[config.mk]
export PLATFORM = ihp-sg13g2
export DESIGN_NAME = network_packet_assembler_flat
export DESIGN_NICKNAME = d
export VERILOG_FILES = /design/src/rtl/network_packet_assembler_if.sv /design/src/rtl/network_packet_assembler.sv /design/src/flat_wrapper.sv
export SDC_FILE = /design/constraint.sdc
export NUM_CORES = 1
export LEC_CHECK = 0
export ABC_AREA = 1
export BUFFER_PORTS_ARGS = -buffer_cell sg13g2_buf_2
export CORE_MARGIN = 20
export CORE_UTILIZATION = 49
export CTS_CLUSTER_DIAMETER = 60
export DETAILED_ROUTE_END_ITERATION = 8
export PLACE_DENSITY = 0.75
export SYNTH_ARGS = -nofsm -noshare
export SYNTH_HDL_FRONTEND = slang
export SYNTH_SLANG_ARGS = --single-unit
[constraint.sdc]
create_clock -name clk_i -period 1.5 [get_ports clk_i]
set_input_delay 0.3 -clock clk_i [delete_from_list [all_inputs] [get_ports clk_i]]
set_output_delay 0.3 -clock clk_i [all_outputs]
set_load 0.005 [all_outputs]
[src/rtl/network_packet_assembler_if.sv]
// -----------------------------------------------------------------------------
// network_packet_assembler_if
//
// Purpose : Bundles the flit-side and packet-side signals of the packet
//           assembler. Signal names follow the assembler's point of view
//           (_i = driven into the assembler, _o = driven by it).
//
// Signals :
//   valid_i / ready_o / data_i      packed flit stream from the network ejector
//   packet_valid_o / packet_ready_i packet handshake towards the sink
//   packet_data_o                   flit k in bits [k*W +: W], header in slot 0
//   packet_num_flits_o              number of valid flits in the packet
//   packet_broadcast_o              broadcast field of the header
//   packet_virtual_network_id_o     virtual network of the header
//   error_o                         one-cycle protocol-error pulse
//
// Modports:
//   slave  - the assembler
//   master - the environment (ejector + sink)
// -----------------------------------------------------------------------------
interface network_packet_assembler_if #(
    parameter int NetworkIfFlitWidth             = 64,
    parameter int NetworkIfFlitTypeWidth         = 2,
    parameter int NetworkIfBroadcastWidth        = 1,
    parameter int NetworkIfVirtualNetworkIdWidth = 2,
    parameter int MaxFlitsPerPacket              = 4
);
    localparam int NetworkIfDataWidth = NetworkIfFlitWidth + NetworkIfFlitTypeWidth
                                      + NetworkIfBroadcastWidth + NetworkIfVirtualNetworkIdWidth;
    localparam int CountWidth         = $clog2(MaxFlitsPerPacket + 1);

    logic                                            valid_i;
    logic                                            ready_o;
    logic [NetworkIfDataWidth-1:0]                   data_i;
    logic                                            packet_valid_o;
    logic                                            packet_ready_i;
    logic [MaxFlitsPerPacket*NetworkIfFlitWidth-1:0] packet_data_o;
    logic [CountWidth-1:0]                           packet_num_flits_o;
    logic [NetworkIfBroadcastWidth-1:0]              packet_broadcast_o;
    logic [NetworkIfVirtualNetworkIdWidth-1:0]       packet_virtual_network_id_o;
    logic                                            error_o;

    modport slave (
        input  valid_i,
        input  data_i,
        input  packet_ready_i,
        output ready_o,
        output packet_valid_o,
        output packet_data_o,
        output packet_num_flits_o,
        output packet_broadcast_o,
        output packet_virtual_network_id_o,
        output error_o
    );

    modport master (
        output valid_i,
        output data_i,
        output packet_ready_i,
        input  ready_o,
        input  packet_valid_o,
        input  packet_data_o,
        input  packet_num_flits_o,
        input  packet_broadcast_o,
        input  packet_virtual_network_id_o,
        input  error_o
    );
endinterface

[src/rtl/network_packet_assembler.sv]
// -----------------------------------------------------------------------------
// network_packet_assembler
//
// Purpose : Reassembles the flit stream leaving the network ejector into
//           complete packets (header .. tail, at most MaxFlitsPerPacket flits)
//           and presents each packet as one wide word with flit count,
//           broadcast flag and virtual network id. Orphan flits, truncated
//           packets, overlong packets and VN mismatches raise a one-cycle
//           error pulse and the offending flits are discarded.
//
// Ports   :
//   clk_i  - single clock, rising edge
//   rst_i  - synchronous, active-high reset
//   bus    - network_packet_assembler_if.slave (flit input, packet output,
//            error pulse)
// -----------------------------------------------------------------------------
module network_packet_assembler #(
    parameter int NetworkIfFlitWidth             = 64,
    parameter int NetworkIfFlitTypeWidth         = 2,
    parameter int NetworkIfBroadcastWidth        = 1,
    parameter int NetworkIfVirtualNetworkIdWidth = 2,
    parameter int MaxFlitsPerPacket              = 4
) (
    input  logic                          clk_i,
    input  logic                          rst_i,
    network_packet_assembler_if.slave     bus
);
    localparam int CountWidth   = $clog2(MaxFlitsPerPacket + 1);
    localparam int SlotIdxWidth = (MaxFlitsPerPacket > 1) ? $clog2(MaxFlitsPerPacket) : 1;

    localparam int TypeLsb  = NetworkIfFlitWidth;
    localparam int BcastLsb = TypeLsb + NetworkIfFlitTypeWidth;
    localparam int VnLsb    = BcastLsb + NetworkIfBroadcastWidth;

    localparam logic [NetworkIfFlitTypeWidth-1:0] FtHeader     = NetworkIfFlitTypeWidth'(0);
    localparam logic [NetworkIfFlitTypeWidth-1:0] FtTail       = NetworkIfFlitTypeWidth'(2);
    localparam logic [NetworkIfFlitTypeWidth-1:0] FtHeaderTail = NetworkIfFlitTypeWidth'(3);

    localparam logic [CountWidth-1:0] MaxCount = CountWidth'(MaxFlitsPerPacket);

    typedef enum logic [1:0] {
        IDLE,
        COLLECT,
        DROP,
        OUTPUT
    } state_e;

    state_e                                          state_q, state_d;
    logic [CountWidth-1:0]                           count_q, count_d;
    logic [MaxFlitsPerPacket-1:0][NetworkIfFlitWidth-1:0] slots_q, slots_d;
    logic [NetworkIfBroadcastWidth-1:0]              bcast_q, bcast_d;
    logic [NetworkIfVirtualNetworkIdWidth-1:0]       vn_q, vn_d;
    logic                                            error_q, error_d;

    logic [NetworkIfFlitWidth-1:0]                   flit;
    logic [NetworkIfFlitTypeWidth-1:0]               ftype;
    logic [NetworkIfBroadcastWidth-1:0]              flit_bcast;
    logic [NetworkIfVirtualNetworkIdWidth-1:0]       flit_vn;
    logic                                            ready;
    logic                                            accept;
    logic                                            is_head;
    logic                                            restart;
    logic                                            out_valid;

    // Field unpacking of the ejector word (LSB first: flit, type, broadcast, vn).
    assign flit       = bus.data_i[0 +: NetworkIfFlitWidth];
    assign ftype      = bus.data_i[TypeLsb +: NetworkIfFlitTypeWidth];
    assign flit_bcast = bus.data_i[BcastLsb +: NetworkIfBroadcastWidth];
    assign flit_vn    = bus.data_i[VnLsb +: NetworkIfVirtualNetworkIdWidth];

    // Ready is a pure function of state so the ejector never sees a
    // combinational path from its own valid or from the sink's ready.
    assign ready     = (state_q != OUTPUT);
    assign accept    = bus.valid_i && ready;
    assign is_head   = (ftype == FtHeader) || (ftype == FtHeaderTail);
    assign out_valid = (state_q == OUTPUT);

    always_comb begin
        state_d = state_q;
        count_d = count_q;
        slots_d = slots_q;
        bcast_d = bcast_q;
        vn_d    = vn_q;
        error_d = 1'b0;
        restart = 1'b0;

        unique case (state_q)
            IDLE: begin
                if (accept) begin
                    restart = 1'b1;
                end
            end
            COLLECT: begin
                if (accept) begin
                    if (is_head) begin
                        // Truncated packet: drop it and treat the new header
                        // as if it arrived in IDLE.
                        error_d = 1'b1;
                        restart = 1'b1;
                    end else if (flit_vn != vn_q) begin
                        error_d = 1'b1;
                    end else if (count_q < MaxCount) begin
                        slots_d[count_q[SlotIdxWidth-1:0]] = flit;
                        count_d = count_q + CountWidth'(1);
                        if (ftype == FtTail) begin
                            state_d = OUTPUT;
                        end
                    end else begin
                        // Overlong packet: a tail closes it right here, a
                        // payload means the rest must be skipped up to the tail.
                        error_d = 1'b1;
                        count_d = '0;
                        state_d = (ftype == FtTail) ? IDLE : DROP;
                    end
                end
            end
            DROP: begin
                if (accept) begin
                    if (is_head) begin
                        error_d = 1'b1;
                        restart = 1'b1;
                    end else if (ftype == FtTail) begin
                        state_d = IDLE;
                    end
                end
            end
            OUTPUT: begin
                if (bus.packet_ready_i) begin
                    state_d = IDLE;
                    count_d = '0;
                end
            end
            default: begin
                state_d = IDLE;
                count_d = '0;
            end
        endcase

        // Shared "process as in IDLE" path for IDLE, COLLECT and DROP.
        if (restart) begin
            if (is_head) begin
                slots_d    = '0;
                slots_d[0] = flit;
                count_d    = CountWidth'(1);
                bcast_d    = flit_bcast;
                vn_d       = flit_vn;
                state_d    = (ftype == FtHeaderTail) ? OUTPUT : COLLECT;
            end else begin
                error_d = 1'b1;
                count_d = '0;
                state_d = IDLE;
            end
        end
    end

    always_ff @(posedge clk_i) begin
        if (rst_i) begin
            state_q <= IDLE;
            count_q <= '0;
            bcast_q <= '0;
            vn_q    <= '0;
            error_q <= 1'b0;
        end else begin
            state_q <= state_d;
            count_q <= count_d;
            bcast_q <= bcast_d;
            vn_q    <= vn_d;
            error_q <= error_d;
        end
    end

    // Slot storage is pure data; its contents are never visible unless the
    // FSM is in OUTPUT with a matching count, so it needs no reset.
    always_ff @(posedge clk_i) begin
        slots_q <= slots_d;
    end

    // Packet outputs read as zero outside OUTPUT and beyond the flit count.
    always_comb begin
        bus.packet_data_o = '0;
        for (int k = 0; k < MaxFlitsPerPacket; k++) begin
            if (out_valid && (CountWidth'(k) < count_q)) begin
                bus.packet_data_o[k*NetworkIfFlitWidth +: NetworkIfFlitWidth] = slots_q[k];
            end
        end
    end

    assign bus.ready_o                     = ready;
    assign bus.packet_valid_o              = out_valid;
    assign bus.packet_num_flits_o          = out_valid ? count_q : '0;
    assign bus.packet_broadcast_o          = out_valid ? bcast_q : '0;
    assign bus.packet_virtual_network_id_o = out_valid ? vn_q : '0;
    assign bus.error_o                     = error_q;

endmodule

[src/flat_wrapper.sv]
// flat-port wrapper written by rule: the top's interface ports become plain ports
module network_packet_assembler_flat 
#(
    parameter int NetworkIfFlitWidth             = 64,
    parameter int NetworkIfFlitTypeWidth         = 2,
    parameter int NetworkIfBroadcastWidth        = 1,
    parameter int NetworkIfVirtualNetworkIdWidth = 2,
    parameter int MaxFlitsPerPacket              = 4
)
  (clk_i, rst_i, bus_valid_i, bus_data_i, bus_packet_ready_i, bus_ready_o, bus_packet_valid_o, bus_packet_data_o, bus_packet_num_flits_o, bus_packet_broadcast_o, bus_packet_virtual_network_id_o, bus_error_o);
  network_packet_assembler_if #(.NetworkIfFlitWidth(NetworkIfFlitWidth), .NetworkIfFlitTypeWidth(NetworkIfFlitTypeWidth), .NetworkIfBroadcastWidth(NetworkIfBroadcastWidth), .NetworkIfVirtualNetworkIdWidth(NetworkIfVirtualNetworkIdWidth), .MaxFlitsPerPacket(MaxFlitsPerPacket)) bus_i ();
  input  logic clk_i;
  input  logic rst_i;
  input wire logic [$bits(bus_i.valid_i)-1:0] bus_valid_i;
  input wire logic [$bits(bus_i.data_i)-1:0] bus_data_i;
  input wire logic [$bits(bus_i.packet_ready_i)-1:0] bus_packet_ready_i;
  output wire logic [$bits(bus_i.ready_o)-1:0] bus_ready_o;
  output wire logic [$bits(bus_i.packet_valid_o)-1:0] bus_packet_valid_o;
  output wire logic [$bits(bus_i.packet_data_o)-1:0] bus_packet_data_o;
  output wire logic [$bits(bus_i.packet_num_flits_o)-1:0] bus_packet_num_flits_o;
  output wire logic [$bits(bus_i.packet_broadcast_o)-1:0] bus_packet_broadcast_o;
  output wire logic [$bits(bus_i.packet_virtual_network_id_o)-1:0] bus_packet_virtual_network_id_o;
  output wire logic [$bits(bus_i.error_o)-1:0] bus_error_o;
  assign bus_i.valid_i = bus_valid_i;
  assign bus_i.data_i = bus_data_i;
  assign bus_i.packet_ready_i = bus_packet_ready_i;
  assign bus_ready_o = bus_i.ready_o;
  assign bus_packet_valid_o = bus_i.packet_valid_o;
  assign bus_packet_data_o = bus_i.packet_data_o;
  assign bus_packet_num_flits_o = bus_i.packet_num_flits_o;
  assign bus_packet_broadcast_o = bus_i.packet_broadcast_o;
  assign bus_packet_virtual_network_id_o = bus_i.packet_virtual_network_id_o;
  assign bus_error_o = bus_i.error_o;
  network_packet_assembler #(.NetworkIfFlitWidth(NetworkIfFlitWidth), .NetworkIfFlitTypeWidth(NetworkIfFlitTypeWidth), .NetworkIfBroadcastWidth(NetworkIfBroadcastWidth), .NetworkIfVirtualNetworkIdWidth(NetworkIfVirtualNetworkIdWidth), .MaxFlitsPerPacket(MaxFlitsPerPacket)) u_core (.clk_i(clk_i), .rst_i(rst_i), .bus(bus_i));
endmodule
# Yosys cells after proc, flatten, opt, wreduce, memory -nomap -nowiden
# Index checks and enable logic that the tools add are counted.
# word_totals
output_inout_bits	265
ff_bits	265
wordCells	97
in_bits	73
# classes
n_eq_ne	15
n_reduce_logical	15
addsub	1
mux	50
order_cmp	7
# op_table
op	count
two-way mux 256 bit	7
two-way mux 64 bit	5
bitwise mux 256 bit	1
demux 64 bit (select 2 bit)	1
two-way mux 2 bit	14
two-way mux 3 bit	7
two-way mux 1 bit	11
!= test 3 x 1 -> 1 bit (second input constant)	3
AND reduction 9 bit	1
equality test 2 bit (second input constant)	4
logical AND 1 bit	6
< comparator 1 x 3 -> 1 bit (first input constant)	2
< comparator 2 x 3 -> 1 bit (first input constant)	2
!= test 3 x 2 -> 1 bit (second input constant)	2
!= test 3 bit (second input constant)	2
one-hot mux 2 bit (3 select lines)	1
one-hot mux 3 bit (2 select lines)	1
AND reduction 5 bit	1
zero test 2 bit	2
!= test 4 x 3 -> 1 bit (second input constant)	1
one-hot mux 1 bit (2 select lines)	2
nonzero test 4 bit	1
adder 3 x 1 -> 3 bit (second input constant)	1
< comparator 2 x 3 -> 1 bit (second input constant)	1
9 further kinds	9

# Depth between registers and ports, before layout
# depth
word_depth	12
ltp_mapped	11
ltp_nobuf	10

# Least setup slack after synthesis
# OpenSTA, ideal clock, no wires.
# synth_path
path_kind	input to register
start	input port bus_data_i[68]
end	register u_core.slots_q[33] (netlist name)
t_arrival_ns	1.131
slack_ns	0.251
n_path_buf	3
setup_time_ns	0.118
required_ns	1.382
cell_stages	11
cell_sequence	xnor2_1 nand2_1 nor2_2 and2_1 buf_2 nand4_1 nand2_1 buf_8 buf_8 nand2_2 nand2_1
# synth_via
elab_chain_len	7
# synth_lines
item	line	source
start: declaration	flat_wrapper.sv:15	input wire logic [$bits(bus_i.data_i)-1:0] bus_data_i;
!= test 2 bit (*)	network_packet_assembler.sv:100	end else if (flit_vn != vn_q) begin
two-way mux 256 bit (*)	network_packet_assembler.sv:100	
two-way mux 256 bit (*)	network_packet_assembler.sv:95	if (is_head) begin
two-way mux 256 bit (*)	network_packet_assembler.sv:94	if (accept) begin
two-way mux 256 bit (*)	network_packet_assembler.sv:87	unique case (state_q)
two-way mux 256 bit	network_packet_assembler.sv:141	if (is_head) begin
two-way mux 256 bit (*)	network_packet_assembler.sv:140	if (restart) begin
end signal: assignment	network_packet_assembler.sv:175	slots_q <= slots_d;
end: declaration	network_packet_assembler.sv:50	logic [MaxFlitsPerPacket-1:0][NetworkIfFlitWidth-1:0] slots_q, slots_d;
# Mark *: on every way between the ends. The rest lies on a longest branch, timed or not.
# A chain may end at the register's enable or synchronous reset.

# Final worst setup path
# layout_path
start	register u_core.state_q[1]
end	output port bus_packet_data_o[131]
# layout_via
elab_chain_len	3
# layout_lines
item	line	source
start: declaration	network_packet_assembler.sv:48	state_e state_q, state_d;
start signal: assignment	network_packet_assembler.sv:164	state_q <= state_d;
equality test 2 bit	network_packet_assembler.sv:76	assign out_valid = (state_q == OUTPUT);
logical AND 1 bit	network_packet_assembler.sv:182	if (out_valid && (CountWidth'(k) < count_q)) begin
two-way mux 64 bit	network_packet_assembler.sv:182	
end: declaration	flat_wrapper.sv:19	output wire logic [$bits(bus_i.packet_data_o)-1:0] bus_packet_data_o;
# Every way passes these cells.

==> impl_metrics.ini <==
[logic_synthesis]
synth_area_leaders = dfrbpq_1 56%, a21oi_1 7.8%, o21ai_1 7.8%
ys_types = 23
ys_seq_area_share_pct = 56.0
post-synth-top-area-fraction_pct = 56.0
synth_top_area_cell = dfrbpq_1
ys_warn_count = 1
ys_seq_elements = 265
syn_area_mm2 = 0.0232
synthCells = 1509
syn_avg_cell_area_um2 = 15.4

[floorplan]
die_area_mm2 = 0.0663
start_util_pct = 50.5
die_h_um = 257
rows = 56
core_area_mm2 = 0.0459
tapCellCount = 0
ios = 338
die_x_um = 257

[clock_network]
cts-root-buf = buf_8
clk_pin_slew_worst_paths_ns = 0.02
cts.sinks = 265
cts_tree = done
htree_levels = 3
clock_latency_ns = 0.30
clock_path_buffers = 3
numCtsBuffers = 46

[timing]
finalSetupViolations = 152
slew_headroom_pct = 91.7
min_period_ns = 1.59
finalWorstSetupSlack_ns = -0.0923
finalCritPeriodShare_pct = 106
skew_ns = 0.00814
slew_violations = 0
rsz0062_at_grt = yes
tightest_slew_ns = 0.208
max_freq_mhz = 628
drv_fanout = 0
tns_ns = -5.18
hold_violations = 0

[layout]
num_antenna_cells = 0
nets = 2382
final_area_mm2 = 0.0335
area_growth_pct = 44.4
utilization_pct = 72.9
drive_gt1_share_pct = 32.1

[worst_hold_path]
worstHoldStart = rst_i
hold_class = in2reg
worstHoldPathCells = 2
hold_end = u_core.count_q[1]$_SDFFE_PP0P_

[setup_path]
crit_chain = nand2_2, nor2_2, o21ai_1, buf_4, buf_16, buf_1, nor2_2, buf_2
cp-start-kind = flip-flop
ff2ff_path_depth = 11
regToRegStartpoint = u_core.state_q[1]$_SDFFE_PP0P_
cp_max_fo = 8
criticalPathCategory = reg2out
crit_path_frequent_cell = nor2_2
worstPathRequired_ns = 1.20
slowest_delay_ns = 0.19
crit_slowest_cell = dfrbpq_2
reg2reg_to = u_core.slots_q[46]$_DFF_P_
cp-end-kind = output pin
worstPathArrival_ns = 1.29
r2r_setup_slack_ns = 0.03

[power]
ir_drop_uv = 10500
powerDensity_mw_per_mm2 = 563
p_leak_nw = 1050

[grt]
grt_max_degree = 9
antenna_found_initial = 0
track_usage_pct = 11.7
first_global_vias = 12200
grt_pass1_wl_um = 90100
grt.overflow.total = 0

[route]
routed_wl_um = 60900
vias_per_cell = 5.24
drt_first_pass_iters = 5
post_drt_wl_per_cell_um = 26.2
drt_iter0_markers = 733
drtAntennaViolNets = 0
vias = 12200
remaining_drc_errors = 0

[place]
place_ws_ns = -0.184
dp_hpwl_um = 47400
numPortBuffers = 337
place_area_mm2 = 0.0293
routabilityCongestion = 0.587

[run_status]
violations = negative setup slack
outcome = complete, but fails checks

[flow_run]
cap_violations = 0
[layout by cell type, fill, tap and decap left out, types with 7 or more instances in the layout]
cell	n
inv_1	209
nand2_2	19
a21oi_1	199
buf_1	118
nand3_1	72
buf_16	61
buf_8	56
buf_2	392
nor2b_2	44
nand2_1	139
nor2b_1	23
inv_2	7
nor2_1	73
o21ai_1	200
dfrbpq_1	263
nor2_2	132
buf_4	29
tiehi	265
[kinds of logic after synthesis]
kind of cell | count (synthesis) | share of synthesized area [%]
buffers and inverters | 324 | 10.5
AO/OA/AOI/OAI | 401 | 15.7
flip-flops | 265 | 56.0
XOR/XNOR | 3 | 0.188
AND/OR/NAND/NOR | 515 | 17.6
other | 1 | 0.0313
[repair_timing]
item / 4_1_cts / 5_1_grt
pin swaps: 6 / 6
hold buffers: 0 / 0
gates resized for setup: 253 / 80
setup buffers: 14 / 9
endpoints found under the setup margin: 291 / 456
[power breakdown]
group	internal, W	switching, W
clock network	0.00457	0.00224
registers	0.0102	0.000177
logic	0.000772	0.000831
[worst max-delay path: cells and delay by family, from the launching register on]
family | cells | cell delay (ns)
buffers and inverters | 4 | 0.38
AND/OR/NAND/NOR | 3 | 0.27
AO/OA/AOI/OAI | 1 | 0.15
flip-flops | 1 | 0.19
[cells in the mapped netlist (all sizes together)]
| library cell | n |
|---|---|
| a21oi | 200 |
| a22oi | 1 |
| and2 | 2 |
| buf | 116 |
| dfrbpq | 265 |
| inv | 208 |
| nand2 | 158 |
| nand2b | 3 |
| nand3 | 72 |
| nand4 | 2 |
| nor2 | 205 |
| nor2b | 67 |
| nor3 | 4 |
| nor4 | 2 |
| o21ai | 200 |
| tiehi | 1 |
| xnor2 | 3 |
[sequential cells by signal (all words and copies together), names as in the netlist]
register	count
u_core.slots_q	256
u_core.count_q	3
u_core.state_q	2
u_core.vn_q	2
u_core.bcast_q	1
u_core.bus.error_o	1
[worst max path at each step]
stage,startpoint,to,slack (ns),cells after the start
6_report,u_core.state_q[1]$_SDFFE_PP0P_,bus_packet_data_o[131],-0.09,8
5_1_grt,u_core.state_q[1]$_SDFFE_PP0P_,bus_packet_data_o[143],-0.19,8
2_1_floorplan,bus_data_i[68],u_core.slots_q[33]$_DFF_P_,0.25,11
4_1_cts,u_core.count_q[1]$_SDFFE_PP0P_,bus_packet_data_o[129],-0.09,7
3_5_place_dp,bus_data_i[65],u_core.slots_q[102]$_DFF_P_,-0.18,10
3_3_place_gp,bus_data_i[68],u_core.slots_q[94]$_DFF_P_,-0.08,10
[through the flow]
step / std cells / hold slack (ns) / power [W]
CTS: 2317 / 0.134 / 0.0188
global placement: 2240 / 0.278 / 0.0118
global route: 2324 / 0.133 / 0.0193
floorplan: 1773 / 0.269 / 0.0114
finish: 2324 / 0.168 / 0.0188
detailed placement: 2241 / 0.284 / 0.0119
[final cells by class]
cell class / instances / area [µm²]
repair buffers: 604 / 6780
clock buffers: 52 / 2140
fillers: 2060 / 12500
multi-input cells: 919 / 8420
tie cells: 265 / 1920
clock inverters: 11 / 72.6
flip-flops and latches: 265 / 13000
inverters: 208 / 1150
[layer usage]
layer   up-vias  global-route usage [%]  share of wire (%)  wire, µm
Metal1     6363                       -                  -         -
Metal2     5450                    29.8                 53     32500
Metal3      359                    18.2                 43     26400
Metal4        4                   0.171                3.3      1980
Metal5        -                       0             0.0049         3
Power figures use the tool's default switching activity.
